===== config.mk =====
export PLATFORM = asap7
export DESIGN_NAME = axis_spi_slave_flat
export DESIGN_NICKNAME = d
export VERILOG_FILES = /design/src/rtl/axis_spi_pkg.sv /design/src/rtl/axis_if.sv /design/src/rtl/spi_sync_edge.sv /design/src/rtl/axis_spi_slave.sv /design/src/flat_wrapper.sv
export SDC_FILE = /design/constraint.sdc
export NUM_CORES = 1
export LEC_CHECK = 0
export BUFFER_PORTS_ARGS = -buffer_cell BUFx2_ASAP7_75t_R
export CORE_MARGIN = 1
export CORE_UTILIZATION = 58
export CORNER = TC
export DETAILED_ROUTE_END_ITERATION = 7
export PLACE_DENSITY = 0.81
export SYNTH_ARGS = -nofsm -noshare
export SYNTH_HDL_FRONTEND = slang
export SYNTH_SLANG_ARGS = --single-unit

===== constraint.sdc =====
# times in ps, capacitances in fF
create_clock -name clk_i -period 290 [get_ports clk_i]
set_input_delay 14.5 -clock clk_i [delete_from_list [all_inputs] [get_ports clk_i]]
set_output_delay 14.5 -clock clk_i [all_outputs]
set_load 5 [all_outputs]

===== src/rtl/axis_spi_pkg.sv =====
// Shared types and helpers for the AXI-Stream SPI slave.
// Mode decode follows the usual CPOL/CPHA bit packing.
package axis_spi_pkg;

  typedef enum logic [0:0] {
    IDLE   = 1'b0,
    ACTIVE = 1'b1
  } state_e;

  localparam int SYNC_DEPTH = 2;

  function automatic logic cpol(input int mode);
    return mode[1];
  endfunction

  function automatic logic cpha(input int mode);
    return mode[0];
  endfunction

endpackage


===== src/rtl/axis_if.sv =====
// Minimal AXI-Stream bundle: data, valid, ready.
interface axis_if #(
  parameter int DW = 8
);
  logic [DW-1:0] tdata;
  logic          tvalid;
  logic          tready;

  modport master (output tdata, output tvalid, input tready);
  modport slave  (input tdata, input tvalid, output tready);
endinterface


===== src/rtl/spi_sync_edge.sv =====
// Multi-FF synchronizer with rise/fall pulses on the synced level.
module spi_sync_edge
  import axis_spi_pkg::*;
#(
  parameter logic RST_VAL = 1'b0
) (
  input  logic clk_i,
  input  logic arst_i,
  input  logic d_i,
  output logic q_o,
  output logic rise_o,
  output logic fall_o
);
  logic [SYNC_DEPTH-1:0] sync_q;
  logic                  prev_q;

  always_ff @(posedge clk_i or posedge arst_i) begin
    if (arst_i) begin
      sync_q <= {SYNC_DEPTH{RST_VAL}};
      prev_q <= RST_VAL;
    end else begin
      sync_q <= {sync_q[SYNC_DEPTH-2:0], d_i};
      prev_q <= sync_q[SYNC_DEPTH-1];
    end
  end

  assign q_o    = sync_q[SYNC_DEPTH-1];
  assign rise_o = q_o & ~prev_q;
  assign fall_o = ~q_o & prev_q;
endmodule


===== src/rtl/axis_spi_slave.sv =====
// SPI slave oversampled on clk_i, bridging serial words to AXI-Stream.
// One-entry TX buffer feeds MISO; RX words are offered on m_axis.
module axis_spi_slave
  import axis_spi_pkg::*;
#(
  parameter int SPI_MODE   = 0,
  parameter int DATA_WIDTH = 8
) (
  input  logic   clk_i,
  input  logic   arst_i,
  input  logic   spi_clk_i,
  input  logic   spi_cs_i,
  input  logic   spi_mosi_i,
  output logic   spi_miso_o,
  output logic   spi_miso_oe_o,
  axis_if.slave  s_axis,
  axis_if.master m_axis,
  output logic   underrun_o,
  output logic   overrun_o
);
  localparam logic CPOL = cpol(SPI_MODE);
  localparam logic CPHA = cpha(SPI_MODE);
  localparam int W  = DATA_WIDTH;
  localparam int CW = $clog2(W + 1);
  localparam logic [CW-1:0] LAST = CW'(W - 1);

  logic sclk_s, sclk_rise, sclk_fall;
  logic cs_s, cs_rise, cs_fall;
  logic [SYNC_DEPTH-1:0] mosi_q;
  logic mosi_s;

  spi_sync_edge #(.RST_VAL(CPOL)) u_sclk (
    .clk_i  (clk_i),
    .arst_i (arst_i),
    .d_i    (spi_clk_i),
    .q_o    (sclk_s),
    .rise_o (sclk_rise),
    .fall_o (sclk_fall)
  );

  spi_sync_edge #(.RST_VAL(1'b1)) u_cs (
    .clk_i  (clk_i),
    .arst_i (arst_i),
    .d_i    (spi_cs_i),
    .q_o    (cs_s),
    .rise_o (cs_rise),
    .fall_o (cs_fall)
  );

  always_ff @(posedge clk_i or posedge arst_i) begin
    if (arst_i) mosi_q <= '0;
    else        mosi_q <= {mosi_q[SYNC_DEPTH-2:0], spi_mosi_i};
  end
  assign mosi_s = mosi_q[SYNC_DEPTH-1];

  state_e        state_q, state_d;
  logic [CW-1:0] cnt_q, cnt_d;
  logic [W-1:0]  rx_q, rx_d, tx_q, tx_d;
  logic [W-1:0]  buf_q, buf_d, mdata_q, mdata_d;
  logic bufv_q, bufv_d, mvalid_q, mvalid_d;
  logic pend_q, pend_d, ufp_q, ufp_d;
  logic und_q, und_d, ovr_q, ovr_d;
  logic armed_q, armed_d;
  logic [1:0] init_q, init_d;
  logic lead, trail, smp, shf, start, load, s_rdy;

  assign lead  = CPOL ? sclk_fall : sclk_rise;
  assign trail = CPOL ? sclk_rise : sclk_fall;
  assign smp   = (state_q == ACTIVE) && (CPHA ? trail : lead);
  assign shf   = (state_q == ACTIVE) && (CPHA ? lead : trail);
  // A CS fall is trusted only once CS was seen idle after reset
  assign start = cs_fall && armed_q && (state_q == IDLE);
  assign s_rdy = !bufv_q && (init_q != 2'd0);

  always_comb begin
    state_d  = state_q;
    cnt_d    = cnt_q;
    rx_d     = rx_q;
    tx_d     = tx_q;
    buf_d    = buf_q;
    bufv_d   = bufv_q;
    mdata_d  = mdata_q;
    mvalid_d = mvalid_q;
    pend_d   = pend_q;
    ufp_d    = ufp_q;
    und_d    = 1'b0;
    ovr_d    = 1'b0;
    load     = 1'b0;
    init_d   = (init_q == 2'd3) ? init_q : init_q + 2'd1;
    armed_d  = armed_q | ((init_q == 2'd3) && cs_s && (sclk_s == CPOL));
    if (mvalid_q && m_axis.tready) mvalid_d = 1'b0;
    if (start) begin
      state_d = ACTIVE;
      cnt_d   = '0;
      rx_d    = '0;
      pend_d  = 1'b0;
      ufp_d   = 1'b0;
      load    = 1'b1;
      und_d   = !bufv_q;
    end else if ((state_q == ACTIVE) && cs_rise) begin
      state_d = IDLE;
      cnt_d   = '0;
      pend_d  = 1'b0;
      ufp_d   = 1'b0;
    end else begin
      if (smp) begin
        rx_d = {rx_q[W-2:0], mosi_s};
        if (ufp_q) begin
          und_d = 1'b1;
          ufp_d = 1'b0;
        end
        if (cnt_q == LAST) begin
          cnt_d  = '0;
          pend_d = 1'b1;
          if (mvalid_q && !m_axis.tready) begin
            ovr_d = 1'b1;
          end else begin
            mdata_d  = rx_d;
            mvalid_d = 1'b1;
          end
        end else begin
          cnt_d = cnt_q + CW'(1);
        end
      end
      // Next word loads on the first drive edge after wrap; an empty
      // buffer is only flagged once that word really gets sampled.
      if (shf) begin
        if (pend_q) begin
          load   = 1'b1;
          pend_d = 1'b0;
          ufp_d  = !bufv_q;
        end else if (cnt_q != '0) begin
          tx_d = {tx_q[W-2:0], 1'b0};
        end
      end
    end
    if (load) begin
      tx_d   = bufv_q ? buf_q : '0;
      bufv_d = 1'b0;
    end
    if (s_axis.tvalid && s_rdy) begin
      buf_d  = s_axis.tdata;
      bufv_d = 1'b1;
    end
  end

  always_ff @(posedge clk_i or posedge arst_i) begin
    if (arst_i) begin
      state_q  <= IDLE;
      cnt_q    <= '0;
      rx_q     <= '0;
      tx_q     <= '0;
      buf_q    <= '0;
      bufv_q   <= 1'b0;
      mdata_q  <= '0;
      mvalid_q <= 1'b0;
      pend_q   <= 1'b0;
      ufp_q    <= 1'b0;
      und_q    <= 1'b0;
      ovr_q    <= 1'b0;
      armed_q  <= 1'b0;
      init_q   <= 2'd0;
    end else begin
      state_q  <= state_d;
      cnt_q    <= cnt_d;
      rx_q     <= rx_d;
      tx_q     <= tx_d;
      buf_q    <= buf_d;
      bufv_q   <= bufv_d;
      mdata_q  <= mdata_d;
      mvalid_q <= mvalid_d;
      pend_q   <= pend_d;
      ufp_q    <= ufp_d;
      und_q    <= und_d;
      ovr_q    <= ovr_d;
      armed_q  <= armed_d;
      init_q   <= init_d;
    end
  end

  assign spi_miso_oe_o = (state_q == ACTIVE);
  assign spi_miso_o    = spi_miso_oe_o & tx_q[W-1];
  assign s_axis.tready = s_rdy;
  assign m_axis.tdata  = mdata_q;
  assign m_axis.tvalid = mvalid_q;
  assign underrun_o    = und_q;
  assign overrun_o     = ovr_q;
endmodule


===== src/flat_wrapper.sv =====
// flat-port wrapper written by rule: the top's interface ports become plain ports
module axis_spi_slave_flat import axis_spi_pkg::*;
#(
  parameter int SPI_MODE   = 0,
  parameter int DATA_WIDTH = 8
)
  (clk_i, arst_i, spi_clk_i, spi_cs_i, spi_mosi_i, spi_miso_o, spi_miso_oe_o, underrun_o, overrun_o, s_axis_tdata, s_axis_tvalid, s_axis_tready, m_axis_tdata, m_axis_tvalid, m_axis_tready);
  axis_if #(.DW(8)) s_axis_i ();
  axis_if #(.DW(8)) m_axis_i ();
  input  logic clk_i;
  input  logic arst_i;
  input  logic spi_clk_i;
  input  logic spi_cs_i;
  input  logic spi_mosi_i;
  output logic spi_miso_o;
  output logic spi_miso_oe_o;
  output logic underrun_o;
  output logic overrun_o;
  input wire logic [$bits(s_axis_i.tdata)-1:0] s_axis_tdata;
  input wire logic [$bits(s_axis_i.tvalid)-1:0] s_axis_tvalid;
  output wire logic [$bits(s_axis_i.tready)-1:0] s_axis_tready;
  output wire logic [$bits(m_axis_i.tdata)-1:0] m_axis_tdata;
  output wire logic [$bits(m_axis_i.tvalid)-1:0] m_axis_tvalid;
  input wire logic [$bits(m_axis_i.tready)-1:0] m_axis_tready;
  assign s_axis_i.tdata = s_axis_tdata;
  assign s_axis_i.tvalid = s_axis_tvalid;
  assign s_axis_tready = s_axis_i.tready;
  assign m_axis_tdata = m_axis_i.tdata;
  assign m_axis_tvalid = m_axis_i.tvalid;
  assign m_axis_i.tready = m_axis_tready;
  axis_spi_slave #(.SPI_MODE(SPI_MODE), .DATA_WIDTH(DATA_WIDTH)) u_core (.clk_i(clk_i), .arst_i(arst_i), .spi_clk_i(spi_clk_i), .spi_cs_i(spi_cs_i), .spi_mosi_i(spi_mosi_i), .spi_miso_o(spi_miso_o), .spi_miso_oe_o(spi_miso_oe_o), .s_axis(s_axis_i), .m_axis(m_axis_i), .underrun_o(underrun_o), .overrun_o(overrun_o));
endmodule

Yosys cells after proc, flatten, opt, wreduce, memory -nomap -nowiden
Cells that the tools add are included.
- flip-flop bits (word level): 53
- input port bits: 15
- output and inout port bits: 14
- word-level logic and storage cells: 113
- bitwise logic cells: 14
- reductions and logical operators: 24
- add/sub/neg operators: 2
- equality and inequality tests: 6
- muxes and demuxes: 48
- operators with widths (operator ; number):
    8-bit two-way mux ; 7
    1-bit two-way mux ; 34
    7-bit two-way mux ; 3
    4-bit two-way mux ; 4
    2-bit nonzero test ; 6
    1-bit logical AND ; 11
    5-bit AND reduction ; 2
    1-bit NOT ; 8
    1-bit AND ; 5
    4-bit by 1-bit adder with 4-bit output (second input constant) ; 1
    4-bit by 3-bit == test with 1-bit output (second input constant) ; 1
    2-bit by 1-bit != test with 1-bit output (second input constant) ; 2
    2-bit != test (second input constant) ; 2
    4-bit nonzero test ; 1
    3-bit nonzero test ; 1
    2-bit by 1-bit adder with 2-bit output (second input constant) ; 1
    2-bit == test (second input constant) ; 1
    1-bit zero test ; 2
    2-bit AND reduction ; 1
    1-bit OR ; 1

Longest topological paths before layout
Gate-level depths: netlist of the first run.
- word-level depth: 8
- depth in mapped cells: 7
- gate-level depth less buffers: 5

By module
From an unflattened synthesis of the first run, not the netlist that was laid out.
- cell total of the unflattened synthesis: 209
- area total of the unflattened synthesis: 34.336 um^2
- by module, submodules not included (module ; cells an instance ; times used ; sequential area each (um^2) ; area each (um^2)):
    axis_spi_slave ; 191 ; 1 ; 17.817 ; 31.157
    spi_sync_edge ; 9 ; 2 ; 1.137 ; 1.589

Worst setup path before layout of the first run
No wires, ideal clock.
- path kind: register to register
- start point: register u_core.state_q (netlist: u_core.spi_miso_oe_o)
- end point: register u_core.mdata_q[0] (netlist: u_core.m_axis.tdata[0])
- library setup time: 19.0 ps
- arrival time: 246.3 ps
- cell stages (with the launch flop): 7
- buffers on the path: 2
- required time: 271.0 ps
- path slack: 24.7 ps
- period minus slack after synthesis: 265.3 ps
- path through: DFFASRHQNx1 -> BUFx12f -> INVx8 -> AND4x2 -> AND5x2 -> BUFx6f -> OA21x2
- longest elaborated chain between the ends: 4
- elaborated cells between the ends (all ways): 7
- classes of those cells: 3 x bitwise; 4 x reduce/logical
- RTL lines (item ; line ; source):
    from (decl) ; axis_spi_slave.sv:56 ; state_e state_q, state_d;
    from (signal assigned) ; axis_spi_slave.sv:164 ; state_q <= state_d;
    1-bit NOT ; axis_spi_slave.sv:72 ; assign start = cs_fall && armed_q && (state_q == IDLE);
    1-bit logical AND ; axis_spi_slave.sv:72 ;
    1-bit NOT (no line) ; n/a ;
    5-bit AND reduction (no line) * ; n/a ;
    to (signal assigned) ; axis_spi_slave.sv:170 ; mdata_q <= mdata_d;
    to (decl) ; axis_spi_slave.sv:59 ; logic [W-1:0] buf_q, buf_d, mdata_q, mdata_d;
Mark *: on every way between the ends. The rest lies on a longest branch, timed or not.
A chain may end at the register's enable or synchronous reset.

Final worst setup path of the first run
- start point: register u_core.state_q (netlist: u_core.spi_miso_oe_o)
- end point: register u_core.tx_q[3]
- longest elaborated chain between the ends: 6
- elaborated cells between the ends (all ways): 14
- classes of those cells: 3 x eq/ne; 4 x mux; 1 x bitwise; 6 x reduce/logical
- RTL lines (item ; line ; source):
    1-bit logical AND ; axis_spi_slave.sv:70 ; assign shf = (state_q == ACTIVE) && (CPHA ? lead : trail);
    1-bit two-way mux ; axis_spi_slave.sv:127 ; if (shf) begin
    1-bit two-way mux ; axis_spi_slave.sv:100 ; end else if ((state_q == ACTIVE) && cs_rise) begin
    1-bit two-way mux ; axis_spi_slave.sv:92 ; if (start) begin
    2-bit != test (no line), or another cell as far along ; n/a ;
    5-bit AND reduction (no line) ; n/a ;
    to (signal assigned) ; axis_spi_slave.sv:167 ; tx_q <= tx_d;
    to (decl) ; axis_spi_slave.sv:58 ; logic [W-1:0] rx_q, rx_d, tx_q, tx_d;
Parallel ways exist; a longest one is shown, timed or not.

==> key figures, run 1 <==
Synthesis
  – Post-synth cell types: 29
  – Register bit total from synthesis: 53
  – Register area share after synthesis: 0.5955
  – Post-Synthesis Cells: 200
  – Avg Cell Area, Syn: about 0.17 um^2
  – Post-Syn Area: about 34 um^2
  – Ys Warns: 1

Hold path
  – HP Start: s_axis_tdata[4]
  – Type of the most critical hold path: in -> reg

Pwr
  – Total power: ~0.53 mW
  – VDD IR-drop max: roughly 3.4 mV
  – Leak: about 28 nW
  – PwrDens: between 10000 and 15000 nW/um^2

Global routing
  – Vias in the first global route: 2164
  – Overall Global Routing Usage: 0.08903
  – Total gr overflow: 0
  – Pin count of the biggest net entering global routing: 22
  – First-pass GRT wire length: approximately 1000 um

Drt
  – Initial DRC count: 59
  – Total Wirelength: 626 um
  – First-pass iteration count of the detailed router: 3
  – # DRC: 0
  – DRT antenna net count: 0
  – Via count: 2357
  – DR WL/cell: 1.652 um
  – Via density per instance: 6.219

Worst setup path
  – Crit path launch: u_core.spi_miso_oe_o
  – CP bufs+invs: 1
  – CP max-delay cell: DFFASRHQNx1
  – Crit path capture type: register
  – Arrival time worst endpoint: 326 ps
  – Required time of the worst setup path: 335 ps
  – Setup CP Type: reg -> reg
  – Cell family with most CP delay: compound AO/OA/AOI/OAI gates
  – CP max FO: 9
  – Reg2Reg Launch Point: u_core.spi_miso_oe_o
  – Worst path cell trace: BUFx3 > NOR2x1 > OA211x2 > AO21x1 > OAI22x1 > OA21x2
  – CP Launch Type: register
  – Slowest stage delay, CP: 63 ps

Floorplan
  – Die X: 9.626 um
  – Core area: 55.11 um^2
  – Die area: 92.66 um^2
  – IO Pins: 29
  – Initial Util: 0.6122
  – Num rows: 27
  – Die height: 9.626 um

Run
  – Max_cap viols: 0

Clock network
  – Post-CTS resize count: 0
  – TritonCTS clock tree: built
  – Clock latency on the worst-skew pair: between 50 and 60 ps
  – CTS Root Cell: BUFx2
  – Clock Path Buffers: 2
  – Clock slew at reported path FFs: 47 ps
  – CTS sink cnt: 53
  – H-tree levels: 2
  – Num CTS Buffers: 5

Cells and area
  – Final Core Density: 0.7778
  – Synth-to-Final Area Change: 27.05%
  – Non-Filler Instances: roughly 380
  – Antenna fix cells: 0
  – Fraction of layout cells with a size suffix above 1: 0.3723
  – Layout fillers: 265
  – Layout Nets: about 340
  – Commonest non-fill, non-tap cell in the layout: BUFx2
  – Most frequent cells in the layout: BUFx2 (70), DFFASRHQNx1 (53), TIEHIx1 (53)
  – Final instance area: 42.87 um^2

Place
  – Placed Cells: 334
  – Routability Congestion: 0.5507
  – HPWL after DPL: between 400 and 500 um
  – Dpl cell area: 39.45 um^2
  – Port buffer count: 28

Timing
  – Layout Skew: 6.441 ps
  – RSZ-0062 raised after global routing: no
  – Hold Vio Cnt, Final: 0
  – Fin crit share: 0.9673
  – # setup viols final: 0
  – Max Slew Vio Count: 0
  – Tmin final: 280.5 ps
  – Setup TNS: 0 ps
  – Rel. slew slack: 0.5368
  – Top achievable clock speed: 3565 MHz
  – Worst Tran Pin Value: 148.2 ps

Status
  – Status: complete, no violations
## metrics by stage
stage	hold WS, ps	worst slack, ps
finish	3.039	9.484
detailed placement	20.03	20.97
global route	0.6410	2.096
CTS	1.225	12.66
global placement	19.92	23.88
floorplan	4.124	24.74
## Yosys cell counts, drive strengths merged
cell	number	area, um^2
DFFASRHQN	53	20.09
INV	30	1.429
NAND2	29	2.537
OA21	25	2.552
OAI22	14	2.041
NOR2	7	0.6124
AND3	6	0.5249
BUF	6	0.7144
AND2	5	0.4374
OR2	4	0.3499
AO21	3	0.2624
OR4	3	0.3062
AND5	2	0.4082
AO32	2	0.2333
OA211	2	0.2333
OR3	2	0.1750
AND4	1	0.1166
AO22	1	0.1312
AOI21	1	0.1166
AOI22	1	0.1458
OAI21	1	0.1166
TIEHI	1	0.04374
XOR2	1	0.1604
## final timing paths
path,slack (ps),cells past startpoint,to
max in group asynchronous,213,6,u_core.init_q[0]
max,9,6,u_core.tx_q[3]
min reg2reg,42,1,u_core.u_cs.sync_q[1]
max reg2reg,9,6,u_core.tx_q[3]
min in group asynchronous,7,5,u_core.u_cs.sync_q[0]
min,3,4,u_core.buf_q[4]
## area by class of cell
cell class	instances	area [um^2]	area share
tie cells	53	2.318	0.05408
clock buffers	6	0.5686	0.01327
inverters	30	1.443	0.03367
well taps	54	1.575	0.03673
flip-flops and latches	53	20.09	0.4687
multi-input cells	110	11.46	0.2673
clock inverters	2	0.1458	0.003401
repair buffers	71	5.263	0.1228
## power breakdown
group	switching (mW)	total (mW)	internal (mW)
combinational	0.0788	0.163	0.0841
clock	0.0693	0.104	0.0351
sequential	0.0391	0.266	0.226
total	0.187	0.533	0.346
## tightest hold or removal path: stages
cell and delay (ps):
BUFx2 15, BUFx2 17, BUFx2 18, OA21x2 22
## layer usage
metal	up-vias	global-route usage	routed length, um
M6	0	0	0
M1	851	-	-
M3	179	0.1850	332
M4	22	0.02628	69
M5	0	0.02271	17
M2	1305	0.2020	207
M7	-	0	0
## registers in the layout (all words and copies together), names as in the netlist
name and flops:
u_core.u_cs.prev_q 1, u_core.mosi_q 2, u_core.init_q 2, u_core.u_sclk.prev_q 1, u_core.armed_q 1, u_core.m_axis.tvalid 1
u_core.rx_q 7, u_core.overrun_o 1, u_core.tx_q 8, u_core.ufp_q 1, u_core.u_sclk.sync_q 2, u_core.pend_q 1
u_core.cnt_q 4, u_core.u_cs.sync_q 2, u_core.underrun_o 1, u_core.bufv_q 1, u_core.spi_miso_oe_o 1, u_core.buf_q 8
u_core.m_axis.tdata 8
## timing repair
item                                    CTS  global route
setup buffers                             0             0
hold buffers                             35             2
hold endpoints to repair                 30             2
endpoints found under the setup margin    0             0
## logic make-up after synthesis
logic type / Yosys count / share of synthesized area
flops: 53 / 0.5955
buf+inv: 36 / 0.06353
other cells: 1 / 0.001296
simple gates: 59 / 0.1621
compound gates: 50 / 0.1729
xor+xnor: 1 / 0.004754
(Power assumes the default switching activity.)
==> run 2, diff against run 1 <==
--- a/config.mk
+++ b/config.mk
@@ -6,11 +6,13 @@
 export NUM_CORES = 1
 export LEC_CHECK = 0
 export BUFFER_PORTS_ARGS = -buffer_cell BUFx2_ASAP7_75t_R
-export CORE_MARGIN = 1
+export CAP_MARGIN = 5
+export CORE_MARGIN = 1.5
 export CORE_UTILIZATION = 58
 export CORNER = TC
 export DETAILED_ROUTE_END_ITERATION = 7
 export PLACE_DENSITY = 0.81
+export REMOVE_ABC_BUFFERS = 1
 export SYNTH_ARGS = -nofsm -noshare
 export SYNTH_HDL_FRONTEND = slang
 export SYNTH_SLANG_ARGS = --single-unit
==> key figures, run 2 (synthesized netlist as in run 1, its figures left out) <==
Status
  – Status: complete, no violations

Floorplan
  – Die X: 10.63 um (+10%)
  – Die height: 10.63 um (+10%)
  – IO Pins: 29 (unchanged)
  – Die area: 112.9 um^2 (+22%)
  – Initial Util: 0.6078 (-0.004345)
  – Num rows: 27 (unchanged)
  – Core area: 55.51 um^2 (+0.71%)

Drt
  – DR WL M4: 45 um (-35%)
  – Via density per instance: 5.879 (-5.5%)
  – First-pass iteration count of the detailed router: 3 (unchanged)
  – # DRC: 0 (unchanged)
  – Total Wirelength: 534 um (-15%)
  – M2 Wirelength: 207 um (unchanged)
  – Wire length on M3: 272 um (-18%)
  – DRT antenna net count: 0 (unchanged)
  – Via count: 2187 (-7.2%)
  – Initial DRC count: 54 (-8.5%)
  – DR WL/cell: 1.435 um (-13%)

Worst setup path
  – CP Launch Type: register
  – Worst r2r dst: u_core.m_axis.tdata[5]
  – Flop2flop setup slack: 18 ps (+8 ps)
  – Arrival time worst endpoint: 313 ps (-13 ps)
  – Reg2Reg Launch Point: u_core.spi_miso_oe_o
  – CP max-delay cell: AND5x2
  – Crit path capture type: register
  – Slowest stage delay, CP: 70 ps (+7 ps)
  – CP max FO: 16 (+7)
  – Required time of the worst setup path: 330 ps (-5 ps)
  – Setup CP Type: reg -> reg
  – Worst path cell trace: BUFx3 > INVx8 > AND4x2 > AND5x2 > OA21x2
  – R2R cell count: 5 (-1)

Timing
  – Tmin final: 272.3 ps (-8.209 ps)
  – RSZ-0062 raised after global routing: no
  – Final Worst Setup Slack: 17.69 ps (+8.209 ps)
  – Max Slew Vio Count: 0 (unchanged)
  – Fin crit share: 0.9390 (-0.02831)
  – Layout Skew: 6.018 ps (-0.4233 ps)
  – Rel. slew slack: 0.5521 (+0.01523)
  – Hold Vio Cnt, Final: 0 (unchanged)
  – Worst Tran Pin Value: 143.3 ps (-4.875 ps)
  – Top achievable clock speed: 3672 MHz (+3.0%)
  – # setup viols final: 0 (unchanged)
  – Setup TNS: 0 ps (unchanged)

Run
  – Max_cap viols: 0 (unchanged)

Place
  – Worst slack, placed: 27.13 ps (+6.161 ps)
  – Placed Cells: 333 (-0.30%)
  – Dpl cell area: 39.37 um^2 (-0.22%)
  – Port buffer count: 28 (unchanged)
  – Routability Congestion: 0.5207 (-5.4%)
  – HPWL after DPL: 376.4 um (-8.2%)

Global routing
  – M4 Use GR: 0.02380 (-0.002479)
  – Total gr overflow: 0 (unchanged)
  – M3 usage: 0.1327 (-0.05227)
  – Vias in the first global route: 2145 (-0.88%)
  – First-pass GRT wire length: 938 um (-8.2%)
  – Pin count of the biggest net entering global routing: 25 (+14%)
  – GRT busiest layer: M2
  – GR Util M2: 0.1350 (-0.06696)
  – Overall Global Routing Usage: 0.06311 (-0.02592)

Cells and area
  – Layout Nets: 334 (-1.5%)
  – Non-Filler Instances: 372 (-1.8%)
  – Fraction of layout cells with a size suffix above 1: 0.3585 (-0.01382)
  – Final instance area: 42.34 um^2 (-1.2%)
  – Commonest non-fill, non-tap cell in the layout: BUFx2
  – Synth-to-Final Area Change: 25.50%
  – Most frequent cells in the layout: BUFx2 (66), DFFASRHQNx1 (53), TIEHIx1 (53)
  – Antenna fix cells: 0 (unchanged)

Hold path
  – Type of the most critical hold path: in -> reg
  – HP Start: s_axis_tvalid
  – Hold EP: u_core.buf_q[0]
  – Hold path cells: 4 (unchanged)

Clock network
  – Num CTS Buffers: 5 (unchanged)
  – Clock Path Buffers: 2 (unchanged)
  – Post-CTS resize count: 0 (unchanged)
  – CTS Hold Bufs: 33 (-5.7%)
  – # Post-CTS Setup Buffers: 0 (unchanged)
  – Clock slew at reported path FFs: 43 ps (-4 ps)
  – TritonCTS clock tree: built
  – CTS sink cnt: 53 (unchanged)
  – CTS Root Cell: BUFx2
  – H-tree levels: 2 (unchanged)
  – Clock latency on the worst-skew pair: 56 ps (-3 ps)

Pwr
  – Leak: 27.78 nW (-1.9%)
  – VDD IR-drop max: 2.896 mV (-14%)
  – PwrDens: 12150 nW/um^2 (-2.3%)
  – Total power: 0.5143 mW (-3.5%)
==> run 2: final cells by class <==
| class | instances | area, um^2 |
|---|---|---|
| flip-flops and latches | 53 | 20.09 |
| fillers | 276 | 13.17 |
| multi-input cells | 110 | 11.46 |
| repair buffers | 66 | 4.884 |
| tie cells | 53 | 2.318 |
| well taps | 54 | 1.575 |
| inverters | 30 | 1.443 |
| clock buffers | 6 | 0.5686 |
==> run 2: metrics by stage <==
step / util / hold WS [ps]
2_1_floorplan: - / 4.124
3_3_place_gp: 0.7092 / 19.89
3_5_place_dp: 0.7092 / 19.98
4_1_cts: 0.7628 / 2.802
5_1_grt: 0.7628 / 1.570
6_report: 0.7628 / 4.118
==> run 2: worst max-delay path by stage <==
stage                     cells after the start                  from                endpoint
after CTS                                     5  u_core.spi_miso_oe_o  u_core.m_axis.tdata[0]
after global routing                          5  u_core.spi_miso_oe_o  u_core.m_axis.tdata[2]
after global placement                        5  u_core.spi_miso_oe_o  u_core.m_axis.tdata[0]
after floorplan                               4  u_core.spi_miso_oe_o  u_core.m_axis.tdata[0]
after detailed placement                      5  u_core.spi_miso_oe_o  u_core.m_axis.tdata[0]
final                                         5  u_core.spi_miso_oe_o  u_core.m_axis.tdata[5]
==> run 2: layer usage <==
metal,vias up,part of all wire
M1,839,-
M2,1231,0.39
M3,105,0.51
M4,12,0.084
M5,0,0.017
M6,0,0
M7,-,0
==> run 2: worst max-delay path, delay by kind of cell (launching register included) <==
kind | cells | cell delay [ps]
and+or+nand+nor | 2 | 113
DFF | 1 | 63
buffers and inverters | 2 | 42
AOI/OAI and AO/OA | 1 | 34
==> run 2: power breakdown <==
| group | total, mW | switching (mW) | internal (mW) | leakage [nW] |
|---|---|---|---|---|
| combinational | 0.154 | 0.0733 | 0.0808 | 18.2 |
| clock | 0.0934 | 0.0611 | 0.0322 | 0.648 |
| sequential | 0.267 | 0.0403 | 0.227 | 8.89 |
| total | 0.514 | 0.175 | 0.340 | 27.8 |
==> run 3, diff against run 2 <==
==> constraint.sdc (replaced) <==
# times in ps, capacitances in fF
create_clock -name clk_i -period 290 [get_ports clk_i]
set_input_delay 58 -clock clk_i [delete_from_list [all_inputs] [get_ports clk_i]]
set_output_delay 58 -clock clk_i [all_outputs]
set_load 5 [all_outputs]
==> key figures, run 3 (synthesized netlist as in run 1, its figures left out) <==
Status
  – Status: complete, no violations

Clock network
  – CTS Root Cell: BUFx2
  – H-tree levels: 2 (unchanged)
  – # Post-CTS Setup Buffers: 0 (unchanged)
  – CTS sink cnt: 53 (unchanged)
  – Clock slew at reported path FFs: 46 ps (+3 ps)
  – Clock Path Buffers: 2 (unchanged)
  – Clock latency on the worst-skew pair: 57 ps (about the same)
  – Num CTS Buffers: 5 (unchanged)
  – TritonCTS clock tree: built
  – Post-CTS resize count: 0 (unchanged)
  – CTS Hold Bufs: 3 (-91%)

Timing
  – Final Worst Setup Slack: 18.67 ps (+0.9752 ps)
  – # setup viols final: 0 (unchanged)
  – RSZ-0062 raised after global routing: no
  – Layout Skew: 5.678 ps (-0.3400 ps)
  – Rel. slew slack: 0.5578 (+0.005756)
  – Fin crit share: 0.9356 (-0.003363)
  – Top achievable clock speed: 3686 MHz (+0.36%)
  – Tmin final: 271.3 ps (-0.9752 ps)
  – Max Slew Vio Count: 0 (unchanged)
  – Worst Tran Pin Value: 141.5 ps (-1.842 ps)
  – Setup TNS: 0 ps (unchanged)
  – Hold Vio Cnt, Final: 0 (unchanged)

Drt
  – Total Wirelength: 472 um (-12%)
  – # DRC: 0 (unchanged)
  – First-pass iteration count of the detailed router: 2 (-1)
  – DRT antenna net count: 0 (unchanged)
  – Via density per instance: 5.866 (-0.22%)
  – DR WL/cell: 1.372 um (-4.4%)
  – Wire length on M3: 229 um (-16%)
  – Via count: 2018 (-7.7%)
  – Initial DRC count: 32 (-41%)
  – M2 Wirelength: 196 um (-5.3%)
  – DR WL M4: 38 um (-16%)

Floorplan
  – Initial Util: 0.6078 (unchanged)
  – Num rows: 27 (unchanged)
  – Core area: 55.51 um^2 (unchanged)
  – Die area: 112.9 um^2 (unchanged)
  – IO Pins: 29 (unchanged)
  – Die X: 10.63 um (unchanged)
  – Die height: 10.63 um (unchanged)

Global routing
  – Overall Global Routing Usage: 0.05450 (-0.008609)
  – Pin count of the biggest net entering global routing: 24 (-4.0%)
  – Total gr overflow: 0 (unchanged)
  – First-pass GRT wire length: 819 um (-13%)
  – Vias in the first global route: 1853 (-14%)

Cells and area
  – Fraction of layout cells with a size suffix above 1: 0.2966 (-0.06194)
  – Synth-to-Final Area Change: 19.36%
  – Layout Nets: 304 (-9.0%)
  – Antenna fix cells: 0 (unchanged)
  – Most frequent cells in the layout: DFFASRHQNx1 (53), TIEHIx1 (53), BUFx2 (37)

Place
  – Port buffer count: 28 (unchanged)
  – HPWL after DPL: 363 um (-3.6%)
  – Worst slack, placed: 28.51 ps (+1.383 ps)
  – Routability Congestion: 0.5280 (+1.4%)

Pwr
  – PwrDens: 12640 nW/um^2 (+4.0%)
  – Leak: 25.80 nW (-7.1%)
  – Total power: 0.5089 mW (-1.1%)
  – VDD IR-drop max: 4.725 mV (+63%)

Worst setup path
  – Flop2flop setup slack: 22 ps (+5 ps)
  – CP Launch Type: register
  – Crit path launch: u_core.init_q[1]
  – CP max FO: 3 (-13)
  – Reg2Reg Launch Point: u_core.spi_miso_oe_o
  – Setup CP Type: reg -> out
  – Required time of the worst setup path: 232 ps (-98 ps)
  – Worst r2r dst: u_core.m_axis.tdata[6]
  – R2R cell count: 5 (unchanged)
  – Crit path capture type: output port
  – Arrival time worst endpoint: 213 ps (-99 ps)
  – Crit path to: s_axis_tready

Hold path
  – Type of the most critical hold path: in -> async

Run
  – Max_cap viols: 0 (unchanged)
run 3: power by group:
group	internal, mW	switching [mW]	total [mW]
clock network	0.0341	0.0647	0.0988
logic	0.0740	0.0698	0.144
registers	0.226	0.0397	0.266
run 3: cell type report:
| type | instances | area (um^2) |
|---|---|---|
| clock inverter | 1 | 0.07290 |
| multi-input combinational | 110 | 11.46 |
| tie | 53 | 2.318 |
| timing repair buffer | 36 | 2.697 |
| tap | 54 | 1.575 |
| fill | 292 | 15.24 |
| sequential | 53 | 20.09 |
| inverter | 30 | 1.443 |
| clock buffer | 7 | 0.6124 |
run 3: per-stage QoR:
| stage | cells | util | area (um^2) | hold WS, ps |
|---|---|---|---|---|
| after global placement | 333 | 0.7092 | 39.37 | 46.68 |
| after CTS | 344 | 0.7255 | 40.27 | 4.861 |
| after floorplan | 246 | - | 35.30 | 46.63 |
| final | 344 | 0.7255 | 40.27 | 4.504 |
| after global routing | 344 | 0.7255 | 40.27 | 4.457 |
| after detailed placement | 333 | 0.7092 | 39.37 | 47.74 |
run 3: critical path: stages, from the launching register on:
cell and delay, ps:
DFFASRHQNx1 79, NAND2x1 21, AND2x2 27, BUFx2 29
run 3: routing by layer:
layer,GRT usage,part of all wire
M7,0,0
M6,0,0
M5,0.01268,0.017
M4,0.02164,0.081
M3,0.1059,0.49
M2,0.1261,0.42
run 3: how the worst min path moves through the flow:
stage,to,slack (ps)
2_1_floorplan,u_core.mosi_q[1],47
3_5_place_dp,u_core.u_sclk.sync_q[1],48
5_1_grt,u_core.tx_q[4],4
4_1_cts,u_core.tx_q[4],5
3_3_place_gp,u_core.u_sclk.sync_q[1],47
6_report,u_core.tx_q[4],5
